--- src/rtl/decode_onehot_seq.sv ---
// Registered binary-to-one-hot decoder with out-of-range error flag and an
// ack-paced scan mode that walks the one-hot output across indices 0..last.
module decode_onehot_seq #(
   parameter int SEL_W   = 4,
   parameter int NUM_OUT = 16
) (
   input  logic               clk,
   input  logic               clear_n,
   input  logic               en,
   input  logic [SEL_W-1:0]   sel,
   input  logic               start_scan,
   input  logic [SEL_W-1:0]   scan_last,
   input  logic               ack,
   output logic [NUM_OUT-1:0] d_out,
   output logic               valid,
   output logic               busy,
   output logic               done,
   output logic               err,
   output logic [SEL_W-1:0]   cur_idx
);

   typedef enum logic [1:0] {
      ST_IDLE = 2'd0,
      ST_SCAN = 2'd1,
      ST_FIN  = 2'd2
   } state_t;

   localparam logic [NUM_OUT-1:0] ONE_HOT_0 = NUM_OUT'(1);
   localparam logic [SEL_W-1:0]   MAX_IDX   = SEL_W'(NUM_OUT - 1);

   state_t               state_q,   state_d;
   logic [NUM_OUT-1:0]   d_out_q,   d_out_d;
   logic                 valid_q,   valid_d;
   logic                 busy_q,    busy_d;
   logic                 done_q,    done_d;
   logic                 err_q,     err_d;
   logic [SEL_W-1:0]     cur_idx_q, cur_idx_d;
   logic [SEL_W-1:0]     last_q,    last_d;

   logic                 sel_in_range;
   logic [SEL_W-1:0]     scan_last_clamped;
   logic                 at_last;

   // Compare in 32 bits so NUM_OUT == 2**SEL_W does not wrap the bound.
   assign sel_in_range      = (32'(sel) < 32'(NUM_OUT));
   assign scan_last_clamped = (32'(scan_last) > 32'(NUM_OUT - 1)) ? MAX_IDX : scan_last;
   assign at_last           = (cur_idx_q == last_q);

   // NOTE: every variable gets a default before the case so no path leaves it
   // unassigned; otherwise synthesis infers a latch to hold the old value.
   always_comb begin
      state_d   = state_q;
      d_out_d   = d_out_q;
      valid_d   = 1'b0;
      busy_d    = 1'b0;
      done_d    = 1'b0;
      err_d     = 1'b0;
      cur_idx_d = cur_idx_q;
      last_d    = last_q;

      unique case (state_q)
         ST_IDLE: begin
            if (start_scan) begin
               last_d    = scan_last_clamped;
               state_d   = ST_SCAN;
               busy_d    = 1'b1;
               cur_idx_d = '0;
               d_out_d   = ONE_HOT_0;
               valid_d   = 1'b1;
            end else if (en) begin
               cur_idx_d = sel;
               if (sel_in_range) begin
                  d_out_d = ONE_HOT_0 << sel;
                  valid_d = 1'b1;
               end else begin
                  d_out_d = '0;
                  err_d   = 1'b1;
               end
            end
         end

         ST_SCAN: begin
            valid_d = 1'b1;
            busy_d  = 1'b1;
            if (ack) begin
               if (at_last) begin
                  state_d = ST_FIN;
                  d_out_d = '0;
                  valid_d = 1'b0;
                  busy_d  = 1'b0;
                  done_d  = 1'b1;
               end else begin
                  cur_idx_d = cur_idx_q + SEL_W'(1);
                  d_out_d   = d_out_q << 1;
               end
            end
         end

         ST_FIN: begin
            state_d = ST_IDLE;
         end

         default: begin
            state_d = ST_IDLE;
            d_out_d = '0;
         end
      endcase
   end

   // NOTE: state registers use non-blocking assignments so every flop samples
   // the pre-edge value of the others, independent of statement order.
   always_ff @(posedge clk or negedge clear_n) begin
      if (!clear_n) begin
         state_q   <= ST_IDLE;
         d_out_q   <= '0;
         valid_q   <= 1'b0;
         busy_q    <= 1'b0;
         done_q    <= 1'b0;
         err_q     <= 1'b0;
         cur_idx_q <= '0;
         last_q    <= '0;
      end else begin
         state_q   <= state_d;
         d_out_q   <= d_out_d;
         valid_q   <= valid_d;
         busy_q    <= busy_d;
         done_q    <= done_d;
         err_q     <= err_d;
         cur_idx_q <= cur_idx_d;
         last_q    <= last_d;
      end
   end

   assign d_out   = d_out_q;
   assign valid   = valid_q;
   assign busy    = busy_q;
   assign done    = done_q;
   assign err     = err_q;
   assign cur_idx = cur_idx_q;

endmodule

--- config.mk ---
export PLATFORM = asap7
export DESIGN_NAME = decode_onehot_seq
export DESIGN_NICKNAME = d
export VERILOG_FILES = /design/src/rtl/decode_onehot_seq.sv
export SDC_FILE = /design/constraint.sdc
export NUM_CORES = 1
export LEC_CHECK = 0
export BUFFER_PORTS_ARGS = -buffer_cell BUFx3_ASAP7_75t_R
export CAP_MARGIN = 20
export CORE_ASPECT_RATIO = 1.4
export CORE_MARGIN = 1
export CORE_UTILIZATION = 62
export CORNER = BC
export CTS_BUF_LIST = BUFx8_ASAP7_75t_R
export CTS_CLUSTER_DIAMETER = 30
export DETAILED_ROUTE_END_ITERATION = 8
export PLACE_DENSITY = 0.92
export SLEW_MARGIN = 25
export SYNTH_ARGS = -nofsm -noshare
export SYNTH_HDL_FRONTEND = slang
export SYNTH_SLANG_ARGS = --single-unit
--- constraint.sdc ---
# times in ps, capacitances in fF
create_clock -name clk -period 280 [get_ports clk]
set_input_delay 42 -clock clk [delete_from_list [all_inputs] [get_ports clk]]
set_output_delay 42 -clock clk [all_outputs]
set_load 2 [all_outputs]
# Word-level counts from Yosys, hierarchy flattened
# Cells that the tools add are included.
# totals
register_bits,29
inputBits,13
output_inout_bits,24
word_cells,48
# classes
addsub,1
n_eq_ne,8
n_shift,1
mux,24
n_bitwise,1
reduce_logical,6
# ops
cell,n
$mux 16,4
$pmux 16 s3,1
$mux 4,4
$shl 1x4->16 const A,1
$mux 1,8
$ne 2x2->1 const B,4
$pmux 4 s2,1
$mux 2,3
$reduce_and 3->1,2
$add 4x1->4 const B,1
$eq 4x4->1,1
$pmux 1 s2,2
$pmux 2 s2,1
$reduce_and 4->1,1
$ne 3x3->1 const B,1
$eq 2x1->1 const B,1
$eq 2x2->1 const B,1
$logic_not 2->1,1
$reduce_and 2->1,1
$reduce_bool 2->1,1
$not 1->1,1

# Logic depth before layout (Yosys ltp)
# Gate-level depths: netlist of the first run.
# depth
depth_word,4
mapped_depth,8
ltp_nobuf,5

# Worst setup path after synthesis of the first run
# OpenSTA, ideal clock, no wires.
# synth_timing
kind,register to register
start,register cur_idx_q[2] (netlist: cur_idx[2])
end,register d_out_q[11] (netlist: d_out[11])
setup_time_ps,5.6
t_arrival_ps,183.2
required_ps,274.4
path_slack_ps,91.2
stages_incl_launch_ff,8
n_path_buf,2
period_less_slack_ps,188.8
path_cell_list,DFFASRHQNx1 XNOR2x2 AND4x1 BUFx6f NOR2x2 BUFx6f AND3x1 OR3x2
# synth_via
elab_chain_cells,4
# synth_lines
element,line,text
"start, declared",37,"logic [SEL_W-1:0] cur_idx_q, cur_idx_d;"
"start signal, assigned",129,cur_idx_q <= cur_idx_d;
$eq 4x4->1,47,assign at_last = (cur_idx_q == last_q);
$mux 16,86,if (at_last) begin
$mux 16,85,if (ack) begin
$pmux 16 s3,61,unique case (state_q)
"end signal, assigned",124,d_out_q <= d_out_d;
"end, declared",32,"logic [NUM_OUT-1:0] d_out_q, d_out_d;"
# No other way between the ends. The select of a mux whose other input is x is not followed.
# A chain may end at the register's enable or synchronous reset.

# Worst setup path in the final report of the first run
# layout_timing
start,register cur_idx_q[0] (netlist: cur_idx[0])
end,register d_out_q[12] (netlist: d_out[12])
# Same word-level chain as after synthesis.

==> results.json, run 1 <==
{
  "layout-drive-gt1-share_pct": 28.0,
  "min_period_over_period_pct": 76.6,
  "ant_nets": 0,
  "crit_chain": "XNOR2x1 > AND4x1 > NOR2x2 > AND3x1 > OR3x2",
  "fp-row-count": 27,
  "grt-ovfl-total": 0,
  "cts_setup_buffers": 0,
  "drt-m2-wl_um": 146,
  "hold_class": "in2async",
  "cpPeakStageDelay_ps": 63,
  "synth_cell_type_count": 30,
  "syn_area_um2": 25.7,
  "cts_resized": 0,
  "cts_hold_buf": 0,
  "cts_made_buffers": 5,
  "synthAdderAreaFrac_pct": 0,
  "synth-warning-count": 1,
  "yosysSeqAreaShare_pct": 42.8,
  "final_cells": 308,
  "port_buffers": 35,
  "slew_headroom_pct": 66.1,
  "finalSetupViolations": 0,
  "p_leak_nw": 17.0,
  "final.fill_count": 195,
  "synth-xor-area-share_pct": 2.56,
  "grt_usage_pct": 8.71,
  "synth_compound_area_share_pct": 10.7,
  "slowest_stage": "DFFASRHQNx1",
  "powerDensity_mw_per_mm2": 30600,
  "area_growth_pct": 22.2,
  "antenna_cells": 0,
  "grt-busiest-layer": "M3",
  "crit_path_end_kind": "flop",
  "clkSlewWorstSetupHoldPaths_ps": 10,
  "final_common_cell": "BUFx3",
  "root_buffer": "BUFx8",
  "synth_cells": 195,
  "hold_violations": 0,
  "cap_violations": 0,
  "grt_pass1_wl_um": 794,
  "critPathRequiredTime_ps": 311,
  "synth_comb_area_leader": "simple AND/OR/NAND/NOR gates",
  "initial_core_util_pct": 65.2,
  "worst-path-buf-inv": 0,
  "clock_latency_ps": 35,
  "wl_m4_um": 38,
  "drv_slew": 0,
  "dieArea_um2": 71.5,
  "outcome": "completed",
  "critPathMaxFanout": 18,
  "htreeDepth": 2,
  "fmax_mhz": 4660,
  "drtIter0Drc": 39,
  "final_cell_mix": "BUFx3 (35), INVx1 (29), DFFASRHQNx1 (29), TIEHIx1 (29), AND3x1 (28)",
  "m3_usage_pct": 20.1,
  "cts_tree": "built",
  "synth-simple-area-share_pct": 33.3,
  "cts.path.max_buffers": 2,
  "skew_ps": 1.62,
  "ys_ff_latch": 29,
  "m4_usage_pct": 2.93,
  "wl_m3_um": 271,
  "cp.arrival_ps": 245,
  "critPathLaunchType": "flop",
  "grt_pass1_vias": 1836,
  "core_um2": 39.4,
  "remaining_drc_errors": 0,
  "vias_per_cell": 6.13,
  "path_delay_family": "simple AND/OR/NAND/NOR gates",
  "crit_type": "reg2reg",
  "holdWs_ps": 13.4,
  "place_inst": 300,
  "vias": 1889,
  "wl_per_cell_um": 1.56,
  "place.gp.congestion": 0.527,
  "die_h_um": 9.61,
  "nNetsFinal": 266,
  "dp_hpwl_um": 373,
  "ios": 37,
  "grt_max_degree": 33,
  "use_m2_pct": 15.2,
  "syn_avg_cell_area_um2": 0.132,
  "routed_wl_um": 481,
  "irDropWorstVdd_mv": 10.3,
  "fin_crit_ps": 215,
  "grt_setup_unrepaired": "false",
  "die_w_um": 7.44,
  "tns_ps": 0,
  "cts_sinks": 29,
  "worstMarginPinSlew_ps": 109,
  "dr.pass1.iters": 3
}
Yosys cell counts:
| master | n | area, µm² |
|---|---|---|
| BUFx6f | 5 | 0.729 |
| AND4x1 | 7 | 0.714 |
| INVx1 | 28 | 1.22 |
| BUFx3 | 1 | 0.0875 |
| OA211x2 | 1 | 0.117 |
| AOI211x1 | 1 | 0.175 |
| AO21x1 | 9 | 0.787 |
| NAND2x1 | 3 | 0.262 |
| NOR2x2 | 1 | 0.146 |
| DFFASRHQNx1 | 29 | 11.0 |
| BUFx4 | 1 | 0.102 |
| XNOR2x2 | 3 | 0.481 |
| TIELOx1 | 1 | 0.0437 |
| OR3x2 | 7 | 0.714 |
| XNOR2x1 | 1 | 0.175 |
| AOI21x1 | 1 | 0.117 |
| OAI21x1 | 5 | 0.583 |
| BUFx2 | 4 | 0.292 |
| BUFx4f | 1 | 0.117 |
| TIEHIx1 | 1 | 0.0437 |
| OR3x1 | 13 | 1.14 |
| NOR2x1 | 24 | 2.10 |
| OA33x2 | 1 | 0.146 |
| AND3x1 | 28 | 2.45 |
| OA21x2 | 8 | 0.816 |
| AND2x2 | 3 | 0.262 |
| INVx4 | 1 | 0.0875 |
| AND5x1 | 3 | 0.350 |
| OR2x2 | 3 | 0.262 |
| NAND2x2 | 1 | 0.146 |
flip-flops by register name, summed over array words and instances (netlist names):
register,flops
d_out,16
cur_idx,4
last_q,4
state_q,2
busy,1
done,1
valid,1
final cells by class:
cell class,instances,area (µm²),share of cell area (%)
tie,30,1.31,4.18
inverter,29,1.31,4.18
multi-input combinational,123,11.9,38.1
clock buffer,6,1.05,3.35
timing repair buffer,35,3.06,9.76
clock inverter,2,0.117,0.372
tap,54,1.57,5.02
sequential,29,11.0,35.1
cell families after synthesis:
group	Yosys count
buffers and inverters	41
other	2
XOR/XNOR	4
flip-flops	29
AND/OR/NAND/NOR	93
AO/OA/AOI/OAI	26
metrics by stage:
stage / power (mW) / instance area (µm²) / utilization, % / worst slack, ps
2_1_floorplan: 0.729 / 26.9 / - / 91.2
3_3_place_gp: 0.797 / 30.2 / 76.7 / 72.8
3_5_place_dp: 0.805 / 30.2 / 76.7 / 68.8
4_1_cts: 0.962 / 31.4 / 79.7 / 67.0
5_1_grt: 0.990 / 31.4 / 79.7 / 60.8
6_report: 0.960 / 31.4 / 79.7 / 65.4
path summary, 6_finish.rpt:
check                              from        end  slack, ps  cells past startpoint
max reg2reg                  cur_idx[0]  d_out[12]         65                      5
max in group asynchronous       clear_n   d_out[6]        250                      1
max                          cur_idx[0]  d_out[12]         65                      5
min in group clk           scan_last[3]  last_q[3]         19                      2
min reg2reg                    d_out[0]   d_out[0]         56                      2
min                             clear_n  last_q[2]         13                      1
where the power goes:
group | internal [mW] | switching [mW] | total [mW] | leakage [nW]
logic | 0.252 | 0.257 | 0.509 | 12.9
registers | 0.226 | 0.0683 | 0.294 | 3.12
clock network | 0.0991 | 0.0577 | 0.157 | 0.978
worst reg2reg max path, stage by stage, from the launching register on:
cell	delay (ps)
DFFASRHQNx1	63
XNOR2x1	25
AND4x1	44
NOR2x2	34
AND3x1	21
OR3x2	23
per-layer routing:
metal  vias up  share of wire (%)
M1         727                  -
M2        1028                 30
M3         107                 56
M4          27                7.9
M5           0                5.2
M6           0                  0
M7           -                  0
No activity file was read; power rests on OpenSTA's default activity.
==> run 2: changes to the inputs <==
- CORE_UTILIZATION: 62 -> 58
- PLACE_DENSITY: 0.92 -> 0.88
- clock period: 280 -> 220 ps (I/O delays scaled with it)
==> run 2 against run 1 <==
Sequential share of layout area is 0.69 points lower. Critical path type unchanged. Global-route usage is 0.65 points lower. Non-clock buffer count rose by 7. Largest cell class unchanged. Highest routed layer unchanged. Clock power increased by 12%. Total power rose by 29%.
==> results.json, run 2 (synthesis results as in run 1) <==
{
  "wl_per_cell_um": 1.52,
  "comb_power_share_pct": 56.8,
  "switching_share_pct": 39.8,
  "cts_hold_buf": 0,
  "area_growth_pct": 24.7,
  "setup_slack_ps": 20.4,
  "initial_core_util_pct": 61.0,
  "critPathMaxFanout": 18,
  "worst-path-buf-inv": 0,
  "place_inst": 309,
  "dr.pass1.iters": 2,
  "cts_made_buffers": 5,
  "dieArea_um2": 75.2,
  "powerDensity_mw_per_mm2": 38700,
  "die_h_um": 9.87,
  "largest_reg_flops": 16,
  "grt_usage_pct": 8.06,
  "cts_setup_buffers": 0,
  "crit_chain": "XNOR2x2 > AND4x1 > NOR2x2 > AND3x1 > OR3x2",
  "skew_ps": 1.57,
  "finalSetupViolations": 0,
  "final_common_cell": "BUFx3",
  "p_leak_nw": 17.5,
  "cpPeakStageDelay_ps": 52,
  "fp-row-count": 28,
  "slew_headroom_pct": 78.6,
  "holdWs_ps": 4.71,
  "power_frac_clock_pct": 14.2,
  "crit_type": "reg2reg",
  "vias_per_cell": 5.93,
  "irDropWorstVdd_mv": 14.4,
  "cts_sinks": 29,
  "die_w_um": 7.62,
  "clock_latency_ps": 35,
  "core_um2": 42.0,
  "ant_nets": 0,
  "cts_tree": "built",
  "final_cells": 317,
  "place.gp.congestion": 0.506,
  "port_buffers": 35,
  "remaining_drc_errors": 0,
  "p_sw_mw": 0.492,
  "nNetsFinal": 273,
  "crit_path_end_kind": "flop",
  "final_util_pct": 76.1,
  "hold_class": "in2async",
  "root_buffer": "BUFx8",
  "drtIter0Drc": 79,
  "critPathLaunchType": "flop",
  "fin_crit_ps": 200,
  "cap_violations": 0,
  "dp_hpwl_um": 376,
  "grt_pass1_vias": 1826,
  "place_ws_ps": 22.7,
  "seq_power_share_pct": 29.0,
  "critPathRequiredTime_ps": 250,
  "slowest_stage": "DFFASRHQNx1",
  "final_cell_mix": "BUFx3 (40), INVx1 (31), DFFASRHQNx1 (29), TIEHIx1 (29), AND3x1 (28)",
  "cts.path.max_buffers": 2,
  "drv_slew": 0,
  "grt_setup_unrepaired": "false",
  "place_area_um2": 31.0,
  "grt_pass1_wl_um": 793,
  "path_delay_family": "simple AND/OR/NAND/NOR gates",
  "grt-ovfl-total": 0,
  "cp.arrival_ps": 230,
  "antenna_cells": 0,
  "cts_resized": 0,
  "intPower_mw": 0.745,
  "routed_wl_um": 481,
  "min_period_over_period_pct": 90.7,
  "final_area_um2": 32.0,
  "htreeDepth": 2,
  "tns_ps": 0,
  "layout-drive-gt1-share_pct": 29.1,
  "worstMarginPinSlew_ps": 68.3,
  "vias": 1881,
  "clkSlewWorstSetupHoldPaths_ps": 10,
  "totalPowerFinal_mw": 1.24,
  "hold_violations": 0,
  "grt_max_degree": 30,
  "fmax_mhz": 5010,
  "ios": 37,
  "outcome": "completed"
}
run 2: changes by cell type in the layout (fill, tap and decap cells not counted), sizes merged:
cell	change
BUF	+6
INV	+1
run 2: final cells by class:
cell class	instances	area, µm²
tap	56	1.63
tie	30	1.31
clock buffer	5	0.875
fill	236	10.1
clock inverter	3	0.131
sequential	29	11.0
timing repair buffer	42	3.79
inverter	29	1.31
multi-input combinational	123	11.9
run 2: routing by layer:
layer / wire [µm] / vias up / part of all wire (%) / GRT usage (%)
M2: 149 / 1011 / 31 / 14.5
M4: 40 / 28 / 8.3 / 2.79
M7: 0 / - / 0 / 0
M3: 267 / 101 / 56 / 18.3
M1: - / 741 / - / -
M5: 23 / 0 / 4.8 / 3.41
M6: 0 / 0 / 0 / 0
run 2: final timing paths:
path	startpoint	endpoint	slack, ps	depth (start not counted)
min reg2reg	d_out[0]	d_out[0]	55	2
max reg2reg	cur_idx[3]	d_out[8]	20	5
min	clear_n	done	5	1
max	cur_idx[3]	d_out[8]	20	5
max in group asynchronous	clear_n	d_out[5]	200	1
min in group clk	scan_last[3]	last_q[3]	10	2
run 2: power groups by stage:
stage               Sequential (mW)  Combinational, mW  Clock (mW)
finish                        0.359              0.703       0.176
CTS                           0.359              0.703       0.176
floorplan                     0.354              0.573           0
global route                  0.364              0.731       0.182
detailed placement            0.362              0.699           0
global placement              0.361              0.693           0
==> run 3: changes to the inputs <==
- GPL_TIMING_DRIVEN: not set -> 0
==> run 3 against run 2 <==
Cell area grew 1.3%. Non-clock buffer count increased by 3. Sequential cell count is the same. Hold slack got worse by 1.3 ps. Cell count increased by 0.95%. Global-route usage is essentially flat. Critical path depth grew 2. Highest routed layer unchanged.
==> results.json, run 3 (synthesis results as in run 1) <==
{
  "rrSetupSlack_ps": 16,
  "grt_pass1_wl_um": 803,
  "drv_slew": 0,
  "multi_input_area_um2": 11.9,
  "ios": 37,
  "tns_ps": 0,
  "cts.path.max_buffers": 2,
  "worst-path-buf-inv": 2,
  "min_period_over_period_pct": 92.5,
  "area_growth_pct": 26.3,
  "grt_setup_unrepaired": "false",
  "die_h_um": 9.87,
  "p_sw_mw": 0.495,
  "initial_core_util_pct": 61.0,
  "fmax_mhz": 4910,
  "setup_slack_ps": 16.5,
  "crit_path_end_kind": "flop",
  "final_cells": 320,
  "antenna_cells": 0,
  "routed_wl_um": 478,
  "skew_ps": 1.38,
  "worstMarginPinSlew_ps": 70.2,
  "comb_power_share_pct": 57.5,
  "cts_tree": "built",
  "vias_per_cell": 5.87,
  "clkSlewWorstSetupHoldPaths_ps": 10,
  "place_ws_ps": 20.9,
  "crit_type": "reg2reg",
  "p_leak_nw": 18.1,
  "place_inst": 312,
  "switching_share_pct": 39.4,
  "crit_chain": "XNOR2x2 > AND4x1 > BUFx6f > NOR2x2 > BUFx6f > AND3x1 > OR3x2",
  "path_delay_family": "simple AND/OR/NAND/NOR gates",
  "powerDensity_mw_per_mm2": 38800,
  "final_common_cell": "BUFx3",
  "htreeDepth": 2,
  "slowest_stage": "DFFASRHQNx1",
  "nNetsFinal": 276,
  "cap_violations": 0,
  "critPathLaunchType": "flop",
  "dieArea_um2": 75.2,
  "dp_hpwl_um": 369,
  "final.fill_count": 225,
  "cts_sinks": 29,
  "drtIter0Drc": 40,
  "finalSetupViolations": 0,
  "ant_nets": 0,
  "root_buffer": "BUFx8",
  "grt_max_degree": 30,
  "seqCellArea_um2": 11.0,
  "crit_path_frequent_cell": "BUFx6f",
  "critPathMaxFanout": 10,
  "intPower_mw": 0.761,
  "die_w_um": 7.62,
  "fp-row-count": 28,
  "grt_pass1_vias": 1839,
  "cts_resized": 0,
  "cp.arrival_ps": 234,
  "power_frac_clock_pct": 14.0,
  "grt_usage_pct": 8.08,
  "cts_made_buffers": 5,
  "cts_setup_buffers": 0,
  "clock_latency_ps": 35,
  "outcome": "completed",
  "wl_per_cell_um": 1.49,
  "dr.pass1.iters": 2,
  "layout-drive-gt1-share_pct": 29.9,
  "grt-ovfl-total": 0,
  "core_um2": 42.0,
  "place.gp.congestion": 0.508,
  "rr_worst_depth": 7,
  "port_buffers": 33,
  "critPathRequiredTime_ps": 250,
  "cpPeakStageDelay_ps": 57,
  "worstReg2RegEnd": "d_out[7]",
  "vias": 1878,
  "fin_crit_ps": 204,
  "irDropWorstVdd_mv": 17.4,
  "cts_hold_buf": 0,
  "rr_startpoint": "cur_idx[2]",
  "largest_reg_flops": 16,
  "seq_power_share_pct": 28.5,
  "slew_headroom_pct": 78.1,
  "final_cell_mix": "BUFx3 (34), INVx1 (31), DFFASRHQNx1 (29), TIEHIx1 (29), AND3x1 (28)",
  "hold_class": "in2async",
  "hold_violations": 0,
  "remaining_drc_errors": 0
}
-- run 3: cell count changes in the layout (fill, tap and decap cells not counted), sizes merged --
cell	before	now
BUF	47	50
-- run 3: per-stage QoR --
step	instance area (µm²)	util (%)	hold slack, ps	power (mW)
after floorplan	26.9	-	16.1	0.927
after global placement	31.4	74.7	41.6	1.07
after detailed placement	31.4	74.7	41.8	1.08
after CTS	32.4	77.1	6.07	1.26
after global routing	32.4	77.1	6.54	1.30
final	32.4	77.1	3.46	1.26
-- run 3: worst max-delay path by stage --
stage                          start        end  slack [ps]  cells past startpoint
after global routing      cur_idx[2]   d_out[8]          11                      7
after detailed placement  cur_idx[2]   d_out[8]          21                      7
after floorplan           cur_idx[2]  d_out[11]          31                      7
final                     cur_idx[2]   d_out[7]          16                      7
after CTS                 cur_idx[2]   d_out[8]          18                      7
after global placement    cur_idx[2]   d_out[8]          20                      7
-- run 3: metal layers --
layer	track usage, %	vias up	wire [µm]
M1	-	748	-
M2	15.8	1007	156
M3	17.9	96	262
M4	2.46	27	37
M5	3.03	0	22
M6	0	0	0
M7	0	-	0
-- run 3: power by group through the flow --
stage          registers, mW  logic, mW  clock network, mW
2_1_floorplan          0.354      0.573                  0
3_3_place_gp           0.361      0.714                  0
3_5_place_dp           0.362      0.720                  0
4_1_cts                0.359      0.724              0.176
5_1_grt                0.365      0.751              0.182
6_report               0.359      0.722              0.175
-- run 3: final cells by class --
type                    count  share of cell area, %
plain buffers              12                   4.09
clock buffers               5                   2.70
clock inverters             3                  0.405
inverters                  29                   4.05
multi-input cells         123                   36.8
flip-flops and latches     29                   33.9
well taps                  56                   5.04
tie cells                  30                   4.05
repair buffers             33                   8.91
